<file path="config.mk">
export PLATFORM = ihp-sg13g2
export DESIGN_NAME = sync_fifo_flags
export DESIGN_NICKNAME = d
export VERILOG_FILES = /design/src/rtl/fifo_pkg.sv /design/src/rtl/fifo_ptr_ctrl.sv /design/src/rtl/sync_fifo_flags.sv
export SDC_FILE = /design/constraint.sdc
export NUM_CORES = 1
export LEC_CHECK = 0
export BUFFER_PORTS_ARGS = -buffer_cell sg13g2_buf_2
export CAP_MARGIN = 20
export CORE_MARGIN = 22
export CORE_UTILIZATION = 38
export DETAILED_ROUTE_END_ITERATION = 10
export HOLD_SLACK_MARGIN = 0.03
export PLACE_DENSITY = 0.6
export SLEW_MARGIN = 10
export SYNTH_ARGS = -nofsm -noshare
export SYNTH_HDL_FRONTEND = slang
export SYNTH_SLANG_ARGS = --single-unit
</file>
<file path="constraint.sdc">
create_clock -name clk -period 2.6 [get_ports clk]
set_input_delay 0.13 -clock clk [delete_from_list [all_inputs] [get_ports clk]]
set_output_delay 0.13 -clock clk [all_outputs]
set_load 0.01 [all_outputs]
</file>
<file path="src/rtl/fifo_pkg.sv">
// fifo_pkg: shared types, default thresholds and pointer helper for sync_fifo_flags
package fifo_pkg;

    localparam int AEMPTY_TH_DEF    = 2;
    localparam int AFULL_MARGIN_DEF = 2;

    typedef struct packed {
        logic empty;
        logic full;
        logic almost_empty;
        logic almost_full;
        logic overflow;
        logic underflow;
    } fifo_status_t;

    // Advance a pointer, wrapping from depth-1 back to 0 (depth need not be a power of two)
    function automatic int unsigned ptr_inc(input int unsigned ptr, input int unsigned depth);
        return (ptr == depth - 1) ? 0 : ptr + 1;
    endfunction

endpackage

</file>
<file path="src/rtl/fifo_ptr_ctrl.sv">
// fifo_ptr_ctrl: accept logic plus read/write pointer and occupancy arithmetic
module fifo_ptr_ctrl
    import fifo_pkg::*;
#(
    parameter  int DEPTH = 16,
    localparam int PTR_W = $clog2(DEPTH),
    localparam int CNT_W = $clog2(DEPTH + 1)
) (
    input  logic             clk,
    input  logic             rst_n,
    input  logic             flush,
    input  logic             wr,
    input  logic             rd,
    output logic             wr_acc,
    output logic             rd_acc,
    output logic [PTR_W-1:0] wr_ptr,
    output logic [PTR_W-1:0] rd_ptr,
    output logic [CNT_W-1:0] cnt
);

    logic [PTR_W-1:0] wr_ptr_q, wr_ptr_d, rd_ptr_q, rd_ptr_d;
    logic [CNT_W-1:0] cnt_q, cnt_d;

    // Accepts use pre-edge state; flush drops both requests so neither can raise an error
    always_comb begin
        rd_acc   = !flush && rd && (cnt_q != '0);
        wr_acc   = !flush && wr && ((cnt_q != CNT_W'(DEPTH)) || rd_acc);
        wr_ptr_d = flush ? '0 : wr_acc ? PTR_W'(ptr_inc(32'(wr_ptr_q), DEPTH)) : wr_ptr_q;
        rd_ptr_d = flush ? '0 : rd_acc ? PTR_W'(ptr_inc(32'(rd_ptr_q), DEPTH)) : rd_ptr_q;
        cnt_d    = flush ? '0 :
                   (wr_acc && !rd_acc) ? cnt_q + CNT_W'(1) :
                   (rd_acc && !wr_acc) ? cnt_q - CNT_W'(1) : cnt_q;
    end

    // Pointer and count registers with synchronous active-low reset
    always_ff @(posedge clk) begin
        if (!rst_n) begin
            wr_ptr_q <= '0;
            rd_ptr_q <= '0;
            cnt_q    <= '0;
        end else begin
            wr_ptr_q <= wr_ptr_d;
            rd_ptr_q <= rd_ptr_d;
            cnt_q    <= cnt_d;
        end
    end

    assign wr_ptr = wr_ptr_q;
    assign rd_ptr = rd_ptr_q;
    assign cnt    = cnt_q;

endmodule

</file>
<file path="src/rtl/sync_fifo_flags.sv">
// sync_fifo_flags: parametrised synchronous FIFO with threshold flags, sticky errors and flush
// Optional parity protection per entry is enabled by defining SYNC_FIFO_PARITY_EN.
module sync_fifo_flags
    import fifo_pkg::*;
#(
    parameter  int WIDTH     = 8,
    parameter  int DEPTH     = 16,
    parameter  int AFULL_TH  = DEPTH - AFULL_MARGIN_DEF,
    parameter  int AEMPTY_TH = AEMPTY_TH_DEF,
    localparam int CNT_W     = $clog2(DEPTH + 1),
    localparam int PTR_W     = $clog2(DEPTH)
) (
    input  logic             clk,
    input  logic             rst_n,
    input  logic             flush,
    input  logic             wr,
    input  logic [WIDTH-1:0] data_in,
    input  logic             rd,
    output logic [WIDTH-1:0] data_out,
    output logic             rd_valid,
    output logic [CNT_W-1:0] fifo_cnt,
    output logic             empty,
    output logic             full,
    output logic             almost_empty,
    output logic             almost_full,
    output logic             overflow,
    output logic             underflow,
`ifdef SYNC_FIFO_PARITY_EN
    input  logic             inj_par_err,
    output logic             parity_err,
`endif
    input  logic             clr_err
);

`ifdef SYNC_FIFO_PARITY_EN
    localparam int MW = WIDTH + 1;
`else
    localparam int MW = WIDTH;
`endif

    logic             wr_acc, rd_acc;
    logic [PTR_W-1:0] wr_ptr, rd_ptr;
    logic [CNT_W-1:0] cnt;
    logic [MW-1:0]    mem_q [DEPTH];
    logic [MW-1:0]    wr_word, rd_word;
    logic [WIDTH-1:0] data_out_q, data_out_d;
    logic             rd_valid_q, rd_valid_d;
    logic             ovf_q, ovf_d, udf_q, udf_d;
    fifo_status_t     st;

    fifo_ptr_ctrl #(.DEPTH(DEPTH)) u_ptr (
        .clk    (clk),
        .rst_n  (rst_n),
        .flush  (flush),
        .wr     (wr),
        .rd     (rd),
        .wr_acc (wr_acc),
        .rd_acc (rd_acc),
        .wr_ptr (wr_ptr),
        .rd_ptr (rd_ptr),
        .cnt    (cnt)
    );

`ifdef SYNC_FIFO_PARITY_EN
    assign wr_word = {(^data_in) ^ inj_par_err, data_in};
`else
    assign wr_word = data_in;
`endif
    assign rd_word = mem_q[rd_ptr];

    // Storage is not reset; only accepted writes outside reset land in memory
    always_ff @(posedge clk) begin
        if (rst_n && wr_acc) mem_q[wr_ptr] <= wr_word;
    end

    // Next-state for the output register and sticky errors; a new error beats clr_err
    always_comb begin
        data_out_d = rd_acc ? rd_word[WIDTH-1:0] : data_out_q;
        rd_valid_d = rd_acc;
        ovf_d      = (wr && !flush && !wr_acc) ? 1'b1 : clr_err ? 1'b0 : ovf_q;
        udf_d      = (rd && !flush && !rd_acc) ? 1'b1 : clr_err ? 1'b0 : udf_q;
    end

    // Output and error registers
    always_ff @(posedge clk) begin
        if (!rst_n) begin
            data_out_q <= '0;
            rd_valid_q <= 1'b0;
            ovf_q      <= 1'b0;
            udf_q      <= 1'b0;
        end else begin
            data_out_q <= data_out_d;
            rd_valid_q <= rd_valid_d;
            ovf_q      <= ovf_d;
            udf_q      <= udf_d;
        end
    end

`ifdef SYNC_FIFO_PARITY_EN
    logic par_err_q, par_err_d;

    // Parity check on the popped word, pulsed alongside rd_valid
    always_comb begin
        par_err_d = rd_acc && (^rd_word);
    end

    // Parity error pulse register
    always_ff @(posedge clk) begin
        if (!rst_n) par_err_q <= 1'b0;
        else        par_err_q <= par_err_d;
    end

    assign parity_err = par_err_q;
`endif

    // Status flags follow the count combinationally
    always_comb begin
        st.empty        = (cnt == '0);
        st.full         = (cnt == CNT_W'(DEPTH));
        st.almost_empty = (int'(cnt) <= AEMPTY_TH);
        st.almost_full  = (int'(cnt) >= AFULL_TH);
        st.overflow     = ovf_q;
        st.underflow    = udf_q;
    end

    assign data_out     = data_out_q;
    assign rd_valid     = rd_valid_q;
    assign fifo_cnt     = cnt;
    assign empty        = st.empty;
    assign full         = st.full;
    assign almost_empty = st.almost_empty;
    assign almost_full  = st.almost_full;
    assign overflow     = st.overflow;
    assign underflow    = st.underflow;

endmodule

</file>
==> tab_implementation.tex, run 1 <==
\begin{tabular}{lr}
\hline
Metric & Value \\
\hline
\multicolumn{2}{l}{\textbf{Power}} \\
\quad Total power after layout & $\sim$6.1 mW \\
\quad Clock group share of total power & 43.2\% \\
\quad Combinational power share & 3.5\% \\
\quad Sequential cell fraction of total power & a little over half \\
\quad Total power divided by cell area & $\sim$380 nW/µm² \\
\quad Leak Pwr & 1278 nW \\
\quad Cell internal power dissipation & approximately 5.2 mW \\
\quad Switch Pwr & between 0.9 and 1 mW \\
\quad Maximum vdd drop & 2732 µV \\
\quad Sw frac & 15.14\% \\
\multicolumn{2}{l}{\textbf{Logic synthesis}} \\
\quad Syn Area/Cell & approximately 27 µm² \\
\quad Yosys warning count & 1 \\
\quad \#FFs+latches synth & 152 \\
\quad Gate count after technology mapping & between 400 and 500 \\
\quad Cell type contributing the most total cell area after synthesis & sg13g2\_dfrbpq\_1 \\
\quad Proportion of synthesized chip area in sequential cells & 55.48\% \\
\quad Cells taking the most area after synthesis & sg13g2\_dfrbpq\_1 (55\%), sg13g2\_mux2\_1 (18\%), sg13g2\_mux4\_1 (11\%), sg13g2\_buf\_8 (3.5\%), sg13g2\_buf\_1 (1.1\%) \\
\quad Area share of the leading cell type in the synthesized netlist & a little under three fifths \\
\quad Yosys cell types & 34 \\
\quad Post-Synthesis Cell Area & between 10000 and 15000 µm² \\
\multicolumn{2}{l}{\textbf{Worst setup path}} \\
\quad Type of origin of the critical path & register \\
\quad Maximum single-stage delay on the critical path & roughly 0.37 ns \\
\quad Worst endpoint data arrival time & between 1.5 and 2 ns \\
\quad Critical path, cell by cell & buf\_2, buf\_2, mux4\_1, mux4\_1, mux2\_1, and2\_1 \\
\quad Type of the setup path with the least slack & reg -> reg \\
\quad Worst Setup End Kind & register \\
\quad Slowest stage cell on the critical path & sg13g2\_dfrbpq\_1 \\
\quad Worst r2r path cells & 6 \\
\quad Maximum fanout encountered on the critical timing path & 8 \\
\quad FF-to-FF End & data\_out[2] \\
\quad Data required time of the critical path & 2.85 ns \\
\quad Startpoint of the worst-slack reg-to-reg timing path & u\_ptr.rd\_ptr[1] \\
\quad Launching instance or port of the critical path & u\_ptr.rd\_ptr[1] \\
\quad Register-to-register path setup slack & 0.97 ns \\
\multicolumn{2}{l}{\textbf{Drt}} \\
\quad Average detailed-routed wire length per instance & between 30 and 40 µm \\
\quad DRC viols & 0 \\
\quad Metal3 wire length & 10240 µm \\
\quad Initial drt markers & roughly 150 \\
\quad Remaining antenna violation count & 0 \\
\quad DRT Wirelength & approximately 23000 µm \\
\quad Total via count after detailed routing & $\sim$4.2k \\
\quad DRT Metal2 WL & between 10000 and 15000 µm \\
\quad TritonRoute pass-1 iters & 4 \\
\quad Vias per Instance & between 5 and 6 \\
\quad Detailed-routed wire length on Metal4 & roughly 290 µm \\
\multicolumn{2}{l}{\textbf{CTS}} \\
\quad Root buffer cell & sg13g2\_buf\_8 \\
\quad Clock tree from TritonCTS & done \\
\quad H-tree Lvls & 5 \\
\quad Post-CTS Setup Bufs & 0 \\
\quad Number of buffers created by CTS & 49 \\
\quad Longest Clk Path Bufs & 3 \\
\quad Worst skew pair latency & around 0.37 ns \\
\quad TritonCTS Sinks & between 150 and 200 \\
\quad Clock slew seen by the registers of the worst setup and hold paths & $\sim$0.03 ns \\
\multicolumn{2}{l}{\textbf{Floorplan}} \\
\quad Core area & $\sim$35000 µm² \\
\quad Initial core utilization & about two fifths \\
\quad Die H & approximately 230 µm \\
\quad Number of cell rows & 49 \\
\quad Floorplan die width & 231.9 µm \\
\quad Die Area & $\sim$54000 µm² \\
\quad Number of well taps & 0 \\
\quad IO Pins & 34 \\
\multicolumn{2}{l}{\textbf{Cells and area}} \\
\quad Total number of nets in the final design & 736 \\
\quad Final antenna diode count & 0 \\
\quad Layout Area Growth over Synthesis & 19.08\% \\
\quad Share of final-layout standard cells stronger than drive strength 1 & between 10\% and 20\% \\
\quad Cell area after layout & 15980 µm² \\
\multicolumn{2}{l}{\textbf{Timing}} \\
\quad Fin crit share & between 60 and 70\% \\
\quad Number of endpoints failing setup at the final stage & 0 \\
\quad Final setup TNS & 0 ns \\
\quad Final Hold Violating Endpoints & 0 \\
\quad Unrepaired setup endpoints after global routing & false \\
\quad Number of max-fanout violations in the final report & 1 \\
\quad Largest clock skew in the final design & slightly below 0.008 ns \\
\quad Pin slew with the least headroom to its limit & just under 0.5 ns \\
\quad F\_max & a little over 600 MHz \\
\quad Max Transition Viols Final & 0 \\
\quad Crit path time final & around 1.6 ns \\
\quad Worst rel slew slack & about four fifths \\
\quad Final Hold Slack & 0.1093 ns \\
\multicolumn{2}{l}{\textbf{Place}} \\
\quad Post-detail-place hpwl & 16440 µm \\
\quad Last weighted congestion value of the routability-driven placer & around 0.47 \\
\quad Number of input and output port buffers inserted & 33 \\
\quad Placement-stage cell area & 14220 µm² \\
\multicolumn{2}{l}{\textbf{Hold path}} \\
\quad Hold Crit Depth & 5 \\
\quad Launch instance of the worst min-delay path & rd \\
\quad Worst Hold End & u\_ptr.cnt[0] \\
\quad Class of the most critical hold timing path & in -> reg \\
\multicolumn{2}{l}{\textbf{Global route}} \\
\quad GR Overflow Total & 0 \\
\quad First-pass GRT wire length & $\sim$35000 µm \\
\quad Initial antenna violation count & 0 \\
\quad Vias in the first global route & between 4k and 5k \\
\quad All-layer global routing usage & roughly 5.7\% \\
\quad Maximum number of pins on one net before global-route repair & 17 \\
\multicolumn{2}{l}{\textbf{Run}} \\
\quad Number of violations of the max-capacitance limit & 0 \\
\multicolumn{2}{l}{\textbf{Run status}} \\
\quad Violated checks & max-fanout violations \\
\quad Result of the run & complete, but fails checks \\
\hline
\end{tabular}
## cell usage in the layout (no fill, tap or decap), types with 3 or more instances in the layout
cell	synthesis	layout
sg13g2_and2_1	12	12
sg13g2_nor4_1	3	3
sg13g2_mux4_1	40	40
sg13g2_tiehi	1	152
sg13g2_nand2_1	12	12
sg13g2_a22oi_1	3	3
sg13g2_xnor2_1	4	4
sg13g2_buf_1	20	31
sg13g2_a21oi_1	3	3
sg13g2_buf_16	1	16
sg13g2_mux2_1	136	136
sg13g2_nand2_2	7	7
sg13g2_buf_8	20	33
sg13g2_buf_2	6	36
sg13g2_nor2b_1	8	8
sg13g2_nand2b_1	4	4
sg13g2_nor4_2	3	3
sg13g2_dfrbpq_1	152	152
sg13g2_nor2_1	15	15
sg13g2_xor2_1	8	8
sg13g2_dlygate4sd3_1	0	13
sg13g2_inv_1	5	13
sg13g2_nand3_1	7	7
sg13g2_nor3_1	3	3
## power groups by stage
stage                     registers [mW]  logic (mW)  clock network (mW)
after floorplan                     3.28       0.162                   0
after global placement              3.29       0.195                   0
after detailed placement            3.29       0.199                   0
after CTS                           3.26       0.213                2.67
after global routing                3.26       0.235                2.79
final                               3.26       0.211                2.64
## final cells by class
| class | instances | area, µm² |
|---|---|---|
| Fill cell | 1956 | 18780 |
| Sequential cell | 152 | 7446 |
| Multi-Input combinational cell | 282 | 5093 |
| Clock buffer | 49 | 1504 |
| Tie cell | 152 | 1103 |
| Timing Repair Buffer | 80 | 763.9 |
| Clock inverter | 8 | 43.55 |
| Inverter | 5 | 27.22 |
## synth_stat cells, drive strengths merged
master / number
and3: 2
and2: 13
nor2b: 9
a22oi: 3
nor3: 3
and4: 2
xnor2: 4
nand2: 19
nor2: 15
a21oi: 4
buf: 56
tiehi: 1
mux2: 136
a21o: 1
nand3b: 1
nand2b: 6
nand3: 7
xor2: 8
inv: 5
or4: 1
mux4: 40
dfrbpq: 152
nor4: 6
nand4: 2
## repair_timing
item | in CTS | in global routing
hold buffers | 13 | 0
resized for setup | 0 | 0
hold endpoints to repair | 25 | 0
## stage by stage
stage          std cells  util (%)  setup WS, ns
5_1_grt              728     45.97        0.8906
4_1_cts              728     45.97        0.9740
3_3_place_gp         658     40.91         1.006
3_5_place_dp         658     40.91        0.9656
2_1_floorplan        647         -         1.412
6_report             728     45.97        0.9724
## metal layers
layer / track usage [%] / vias up / part of all wire, %
Metal5: 0 / - / 0
Metal4: 0 / 0 / 1.3
Metal3: 9.364 / 29 / 45
Metal2: 14.10 / 1912 / 53
Metal1: - / 2240 / -
## worst max path at each step
stage | to | slack, ns | cells past startpoint
after floorplan | data_out[0] | 1.41 | 6
after global placement | data_out[1] | 1.01 | 6
after detailed placement | data_out[2] | 0.97 | 6
final | data_out[2] | 0.97 | 6
after global routing | data_out[2] | 0.89 | 6
after CTS | data_out[2] | 0.97 | 6
## logic make-up (layout without fill, tap and decap cells)
logic type      count (synthesis)  after routing  share of synthesized area [%]
xor+xnor                       12             12                          1.298
simple gates                   86             86                          6.259
buf+inv                        61            142                          6.516
other cells                     1            152                        0.05408
flops                         152            152                          55.48
compound gates                  8              8                         0.6481
mux                           176            176                          29.74
## worst max-delay path, delay by kind of cell (launching register included)
| family | cells | cell delay [ns] |
|---|---|---|
| muxes | 3 | 0.57 |
| buffers and inverters | 2 | 0.49 |
| DFF | 1 | 0.37 |
| and+or+nand+nor | 1 | 0.07 |
## registers in the layout, summed over array words and instances, names as in the netlist
register / flops
mem_q: 128
data_out: 8
u_ptr.cnt: 5
u_ptr.rd_ptr: 4
u_ptr.wr_ptr: 4
overflow: 1
rd_valid: 1
underflow: 1
No activity file was read; power rests on OpenSTA's default activity.
==> run 2, diff against run 1 <==
--- a/config.mk
+++ b/config.mk
@@ -11,7 +11,7 @@
 export CORE_UTILIZATION = 38
 export DETAILED_ROUTE_END_ITERATION = 10
 export HOLD_SLACK_MARGIN = 0.03
-export PLACE_DENSITY = 0.6
+export PLACE_DENSITY = 0.62
 export SLEW_MARGIN = 10
 export SYNTH_ARGS = -nofsm -noshare
 export SYNTH_HDL_FRONTEND = slang
==> constraint.sdc (replaced) <==
create_clock -name clk -period 1.4 [get_ports clk]
set_input_delay 0.07 -clock clk [delete_from_list [all_inputs] [get_ports clk]]
set_output_delay 0.07 -clock clk [all_outputs]
set_load 0.01 [all_outputs]
==> run 2 against run 1 <==
  * The run still ends with max-fanout violations unresolved
  * Final cell count up 4.1%
  * Sequential power up 86%
  * Clock skew up 0.011 ns
  * Setup slack worse by 0.89 ns
  * Via count up 4.9%
  * Critical path depth down 1
  * Sequential share of layout area down 1.4 points
  * Non-clock buffer count up 30
  * Fmax up 24%
  * Hold slack worse by 0.0042 ns
  * Register-to-register slack worse by 0.89 ns
  * Global-route usage up 0.15 points
  * Highest routed layer unchanged
==> tab_implementation.tex, run 2 (same netlist as run 1, synthesis figures left out) <==
\begin{tabular}{lr}
\hline
Metric & Value \\
\hline
\multicolumn{2}{l}{\textbf{Global route}} \\
\quad GR Overflow Total & 0 \\
\quad All-layer global routing usage & under 10\% \\
\quad Vias in the first global route & around 4.8k \\
\quad First-pass GRT wire length & 35520 µm \\
\quad Initial antenna violation count & 0 \\
\quad Maximum number of pins on one net before global-route repair & 17 \\
\multicolumn{2}{l}{\textbf{Run status}} \\
\quad Violated checks & max-fanout violations \\
\quad Result of the run & complete, but fails checks \\
\multicolumn{2}{l}{\textbf{Power}} \\
\quad Leak Pwr & 1257 nW \\
\quad Maximum vdd drop & $\sim$15000 µV \\
\quad Combinational power share & 3.6\% \\
\quad Cell internal power dissipation & between 9 and 10 mW \\
\quad Sw frac & 15.27\% \\
\quad Total power after layout & $\sim$11 mW \\
\quad Sequential cell fraction of total power & $\sim$53\% \\
\quad Clock group share of total power & a little over two fifths \\
\quad Switch Pwr & between 1.5 and 2 mW \\
\quad Total power divided by cell area & roughly 690 nW/µm² \\
\multicolumn{2}{l}{\textbf{Worst setup path}} \\
\quad Slowest stage cell on the critical path & sg13g2\_nand2\_2 \\
\quad Critical path, cell by cell & nor2b\_1, and2\_2, nor4\_2, nand2\_2, mux2\_1 \\
\quad Worst r2r path cells & 5 \\
\quad Type of origin of the critical path & register \\
\quad Type of the setup path with the least slack & reg -> reg \\
\quad Maximum fanout encountered on the critical timing path & 8 \\
\quad Data required time of the critical path & between 1.5 and 2 ns \\
\quad Worst endpoint data arrival time & roughly 1.6 ns \\
\quad Crit-path leading delay family & simple AND/OR/NAND/NOR gates \\
\quad Worst Setup End Kind & register \\
\quad Depth of the critical timing path with buffers and inverters included & 5 \\
\quad Maximum single-stage delay on the critical path & roughly 0.30 ns \\
\quad Buffers plus inverters on the worst setup path & 0 \\
\multicolumn{2}{l}{\textbf{Drt}} \\
\quad Remaining antenna violation count & 0 \\
\quad Initial drt markers & 129 \\
\quad Total via count after detailed routing & 4385 \\
\quad Average detailed-routed wire length per instance & 31.05 µm \\
\quad TritonRoute pass-1 iters & 4 \\
\quad DRC viols & 0 \\
\quad Metal3 wire length & 10600 µm \\
\quad DRT Metal2 WL & roughly 13000 µm \\
\quad Detailed-routed wire length on Metal4 & a little over 300 µm \\
\quad Vias per Instance & between 5 and 6 \\
\quad DRT Wirelength & between 20000 and 25000 µm \\
\multicolumn{2}{l}{\textbf{Timing}} \\
\quad Unrepaired setup endpoints after global routing & false \\
\quad Max Transition Viols Final & 0 \\
\quad Worst rel slew slack & 86.51\% \\
\quad Pin slew with the least headroom to its limit & 0.3382 ns \\
\quad Number of max-fanout violations in the final report & 1 \\
\quad Final Hold Violating Endpoints & 0 \\
\quad Largest clock skew in the final design & roughly 0.019 ns \\
\quad F\_max & between 700 and 800 MHz \\
\quad Final setup TNS & 0 ns \\
\quad Crit path time final & roughly 1.3 ns \\
\quad Number of endpoints failing setup at the final stage & 0 \\
\quad Fin crit share & a little over nine tenths \\
\multicolumn{2}{l}{\textbf{Floorplan}} \\
\quad Die Area & approximately 54000 µm² \\
\quad Initial core utilization & between 30\% and 40\% \\
\quad IO Pins & 34 \\
\quad Number of well taps & 0 \\
\quad Floorplan die width & roughly 230 µm \\
\quad Number of cell rows & 49 \\
\quad Core area & between 30000 and 40000 µm² \\
\quad Die H & about 230 µm \\
\multicolumn{2}{l}{\textbf{Cells and area}} \\
\quad Final antenna diode count & 0 \\
\quad Layout Area Growth over Synthesis & 22.66\% \\
\quad Number of flip-flops under the largest register name & 128 \\
\quad Share of final-layout standard cells stronger than drive strength 1 & about 17\% \\
\quad Total number of nets in the final design & roughly 770 \\
\quad Register name with the most flops & mem\_q \\
\quad Fill cell count & between 1.5k and 2k \\
\quad Most frequent cells in the layout & sg13g2\_dfrbpq\_1 (152), sg13g2\_tiehi (152), sg13g2\_mux2\_1 (136) \\
\multicolumn{2}{l}{\textbf{CTS}} \\
\quad Worst skew pair latency & approximately 0.38 ns \\
\quad H-tree Lvls & 5 \\
\quad Number of buffers created by CTS & slightly below 50 \\
\quad Clock slew seen by the registers of the worst setup and hold paths & approximately 0.03 ns \\
\quad Clock tree from TritonCTS & done \\
\quad Longest Clk Path Bufs & 3 \\
\quad Root buffer cell & sg13g2\_buf\_8 \\
\quad TritonCTS Sinks & approximately 150 \\
\multicolumn{2}{l}{\textbf{Hold path}} \\
\quad Hold Crit Depth & 5 \\
\quad Class of the most critical hold timing path & in -> reg \\
\multicolumn{2}{l}{\textbf{Place}} \\
\quad Last weighted congestion value of the routability-driven placer & around 0.48 \\
\quad Number of input and output port buffers inserted & 33 \\
\quad Post-detail-place hpwl & about 17000 µm \\
\multicolumn{2}{l}{\textbf{Run}} \\
\quad Number of violations of the max-capacitance limit & 0 \\
\hline
\end{tabular}
## run 2: final cells by class
class	count	area, µm²	area share [%]
Clock buffer	49	1504	9.137
Clock inverter	8	43.55	0.2645
Inverter	5	27.22	0.1653
Multi-Input combinational cell	282	5093	30.94
Sequential cell	152	7446	45.23
Tie cell	152	1103	6.701
Timing Repair Buffer	110	1245	7.561
## run 2: timing repair
action / CTS / global route
hold buffers: 13 / 0
gates resized for setup: 0 / 0
setup buffers: 0 / 11
endpoints found under the hold margin: 36 / 0
setup endpoints to repair: 0 / 17
## run 2: worst paths after layout
path,slack [ns],to,start
min reg2reg,0.32,mem_q[4][4],mem_q[4][4]
max,0.09,mem_q[2][2],u_ptr.cnt[4]
max reg2reg,0.09,mem_q[2][2],u_ptr.cnt[4]
min,0.11,u_ptr.wr_ptr[0],wr
## run 2: per-layer routing
layer	up-vias	part of all wire (%)	track usage (%)
Metal5	-	0	0
Metal1	2314	-	-
Metal3	39	45	9.692
Metal4	0	1.3	0.09756
Metal2	2032	54	14.28
## run 2: worst register-to-register path: cells and delay by family (launching register included)
kind          cells  stage delay [ns]
simple gates      4             0.79
mux               1             0.19
flops             1             0.21
## run 2: metrics by stage
stage,worst slack (ns),utilization (%),hold slack [ns],instance area [µm²],std cells
2_1_floorplan,0.2121,-,0.2371,14520,647
3_3_place_gp,0.02030,41.85,0.2785,14550,677
3_5_place_dp,0.02528,41.85,0.2807,14550,677
4_1_cts,0.02028,46.91,0.09192,16310,747
5_1_grt,0.002673,47.36,0.1236,16460,758
6_report,0.08572,47.36,0.1051,16460,758
## run 2: power groups by stage
stage	clock network, mW	registers, mW	logic (mW)
floorplan	0	6.09	0.301
global placement	0	6.10	0.372
detailed placement	0	6.11	0.379
CTS	4.95	6.06	0.401
global route	5.17	6.06	0.446
finish	4.91	6.06	0.407
==> run 3, diff against run 2 <==
==> constraint.sdc (replaced) <==
create_clock -name clk -period 1.2 [get_ports clk]
set_input_delay 0.06 -clock clk [delete_from_list [all_inputs] [get_ports clk]]
set_output_delay 0.06 -clock clk [all_outputs]
set_load 0.01 [all_outputs]
==> run 3 against run 2 <==
  * The flow finishes with violations (max-fanout violations, negative setup slack)
  * Hold slack got worse by 0.043 ns
  * Sequential cell count stayed put
  * Critical path depth increased by 1
  * Sequential share of layout area decreased by 2.1 points
  * Largest cell class unchanged
  * Highest routed layer unchanged
==> tab_implementation.tex, run 3 (same netlist as run 1, synthesis figures left out) <==
\begin{tabular}{lr}
\hline
Metric & Value \\
\hline
\multicolumn{2}{l}{\textbf{Run status}} \\
\quad Result of the run & complete, but fails checks \\
\quad Violated checks & max-fanout violations, negative setup slack \\
\multicolumn{2}{l}{\textbf{CTS}} \\
\quad Worst skew pair latency & 0.37 ns \\
\quad Root buffer cell & sg13g2\_buf\_8 \\
\quad Longest Clk Path Bufs & 3 \\
\quad Clock slew seen by the registers of the worst setup and hold paths & 0.03 ns \\
\quad Number of buffers created by CTS & 49 \\
\quad Clock tree from TritonCTS & done \\
\quad H-tree Lvls & 5 \\
\quad TritonCTS Sinks & 152 \\
\multicolumn{2}{l}{\textbf{Drt}} \\
\quad Total via count after detailed routing & between 4k and 5k \\
\quad DRC viols & 0 \\
\quad Vias per Instance & 5.555 \\
\quad Remaining antenna violation count & 0 \\
\quad Metal3 wire length & $\sim$11000 µm \\
\quad Detailed-routed wire length on Metal4 & 125 µm \\
\quad Average detailed-routed wire length per instance & around 31 µm \\
\quad DRT Wirelength & between 20000 and 25000 µm \\
\quad Initial drt markers & roughly 150 \\
\quad TritonRoute pass-1 iters & 4 \\
\quad DRT Metal2 WL & 13500 µm \\
\multicolumn{2}{l}{\textbf{Timing}} \\
\quad Fin crit share & 103.1\% \\
\quad F\_max & about 810 MHz \\
\quad PnR worst setup slack & -0.03726 ns \\
\quad Max Transition Viols Final & 0 \\
\quad Crit path time final & between 1 and 1.5 ns \\
\quad Final Hold Violating Endpoints & 0 \\
\quad Largest clock skew in the final design & roughly 0.0090 ns \\
\quad Worst rel slew slack & 85.66\% \\
\quad Unrepaired setup endpoints after global routing & true \\
\quad Final setup TNS & -0.07830 ns \\
\quad Number of endpoints failing setup at the final stage & 5 \\
\quad Number of max-fanout violations in the final report & 1 \\
\quad Pin slew with the least headroom to its limit & roughly 0.36 ns \\
\multicolumn{2}{l}{\textbf{Worst setup path}} \\
\quad Worst endpoint data arrival time & between 1 and 1.5 ns \\
\quad Maximum fanout encountered on the critical timing path & 7 \\
\quad Maximum single-stage delay on the critical path & 0.26 ns \\
\quad Worst Setup End Kind & register \\
\quad Data required time of the critical path & 1.46 ns \\
\quad Slowest stage cell on the critical path & sg13g2\_dfrbpq\_2 \\
\quad Crit-path leading delay family & multiplexers \\
\quad Most used cell, CP & sg13g2\_mux4\_1 \\
\quad Buffers plus inverters on the worst setup path & 2 \\
\quad Critical path, cell by cell & buf\_8, buf\_16, mux4\_1, mux4\_1, mux2\_1, and2\_1 \\
\quad Type of origin of the critical path & register \\
\quad Type of the setup path with the least slack & reg -> reg \\
\multicolumn{2}{l}{\textbf{Cells and area}} \\
\quad Final antenna diode count & 0 \\
\quad Register name with the most flops & mem\_q \\
\quad Total number of nets in the final design & 801 \\
\quad Layout Area Growth over Synthesis & 28.63\% \\
\quad Storage cell area & 7454 µm² \\
\quad Fill cell count & between 1.5k and 2k \\
\quad Number of flip-flops under the largest register name & 128 \\
\quad Share of final-layout standard cells stronger than drive strength 1 & 21.19\% \\
\quad Cell area after layout & about 17000 µm² \\
\quad Leading cell type in the layout, fill and taps excluded & sg13g2\_tiehi \\
\quad Multi-input gate area & between 5000 and 6000 µm² \\
\quad Most frequent cells in the layout & sg13g2\_tiehi (152), sg13g2\_dfrbpq\_1 (148), sg13g2\_mux2\_1 (136) \\
\multicolumn{2}{l}{\textbf{Floorplan}} \\
\quad Die Area & $\sim$54000 µm² \\
\quad Initial core utilization & roughly two fifths \\
\quad Number of cell rows & between 40 and 50 \\
\quad Number of well taps & 0 \\
\quad Floorplan die width & roughly 230 µm \\
\quad IO Pins & 34 \\
\quad Core area & approximately 35000 µm² \\
\quad Die H & $\sim$230 µm \\
\multicolumn{2}{l}{\textbf{Power}} \\
\quad Switch Pwr & 2.000 mW \\
\quad Total power divided by cell area & about 770 nW/µm² \\
\quad Maximum vdd drop & 10170 µV \\
\quad Sw frac & 15.09\% \\
\quad Clock group share of total power & between 40\% and 50\% \\
\quad Cell internal power dissipation & $\sim$11 mW \\
\quad Combinational power share & 3.7\% \\
\quad Leak Pwr & 1232 nW \\
\quad Sequential cell fraction of total power & roughly 53\% \\
\multicolumn{2}{l}{\textbf{Hold path}} \\
\quad Class of the most critical hold timing path & in -> reg \\
\multicolumn{2}{l}{\textbf{Global route}} \\
\quad First-pass GRT wire length & around 37000 µm \\
\quad GR Overflow Total & 0 \\
\quad Initial antenna violation count & 0 \\
\quad Vias in the first global route & approximately 5.0k \\
\quad All-layer global routing usage & 6.134\% \\
\quad Maximum number of pins on one net before global-route repair & 17 \\
\multicolumn{2}{l}{\textbf{Place}} \\
\quad Number of input and output port buffers inserted & 33 \\
\quad Last weighted congestion value of the routability-driven placer & 0.4733 \\
\quad Placement-stage cell area & 14870 µm² \\
\quad Post-detail-place hpwl & roughly 17000 µm \\
\multicolumn{2}{l}{\textbf{Run}} \\
\quad Number of violations of the max-capacitance limit & 0 \\
\hline
\end{tabular}
-- run 3: cell types whose count changed in the layout (fill, tap and decap cells not counted), sizes merged --
cell	change
buf	+37
dlygate4sd3	-2
-- run 3: worst min-delay path: cells and delay by family --
kind                   cells  cell delay, ns
buffers and inverters      2            0.20
multiplexers               1            0.14
-- run 3: per-layer routing --
layer	track usage, %	up-vias	part of all wire (%)
Metal1	-	2384	-
Metal2	15.22	2004	56
Metal3	9.893	17	44
Metal4	0	0	0.52
Metal5	0	-	0
-- run 3: through the flow --
step | cells | setup WS [ns] | hold slack [ns] | total power [mW] | util, %
after CTS | 775 | -0.05118 | 0.03554 | 13.30 | 48.69
after global routing | 793 | -0.1049 | 0.05443 | 13.61 | 49.66
final | 793 | -0.03726 | 0.06252 | 13.26 | 49.66
after floorplan | 647 | 0.01207 | 0.2271 | 7.452 | -
after global placement | 695 | -0.08537 | 0.2775 | 7.557 | 42.76
after detailed placement | 695 | -0.1041 | 0.2885 | 7.564 | 42.76
-- run 3: final timing paths --
path                   startpoint            to  slack (ns)  depth (start not counted)
setup / recovery  u_ptr.rd_ptr[1]   data_out[6]       -0.04                          6
setup reg to reg  u_ptr.rd_ptr[1]   data_out[6]       -0.04                          6
hold reg to reg       mem_q[0][6]   mem_q[0][6]        0.32                          1
hold / removal         data_in[1]  mem_q[15][1]        0.06                          3
-- run 3: area by class of cell --
class	count	share of cell area (%)
Clock inverter	8	0.2522
Inverter	5	0.1682
Clock buffer	49	8.713
Timing Repair Buffer	145	11.57
Sequential cell	152	43.17
Tie cell	152	6.390
Multi-Input combinational cell	282	29.73
-- run 3: power groups by stage --
stage          Combinational (mW)  Clock, mW  Sequential, mW
2_1_floorplan               0.351          0            7.10
3_3_place_gp                0.439          0            7.12
3_5_place_dp                0.443          0            7.12
4_1_cts                     0.476       5.76            7.06
5_1_grt                     0.545       5.99            7.07
6_report                    0.493       5.70            7.06
-- run 3: timing repair --
action / CTS / global route
pin swaps: 7 / 8
setup endpoints to repair: 72 / 132
hold endpoints to repair: 31 / 0
resized for setup: 28 / 32
setup buffers: 12 / 26
hold buffers: 11 / 0
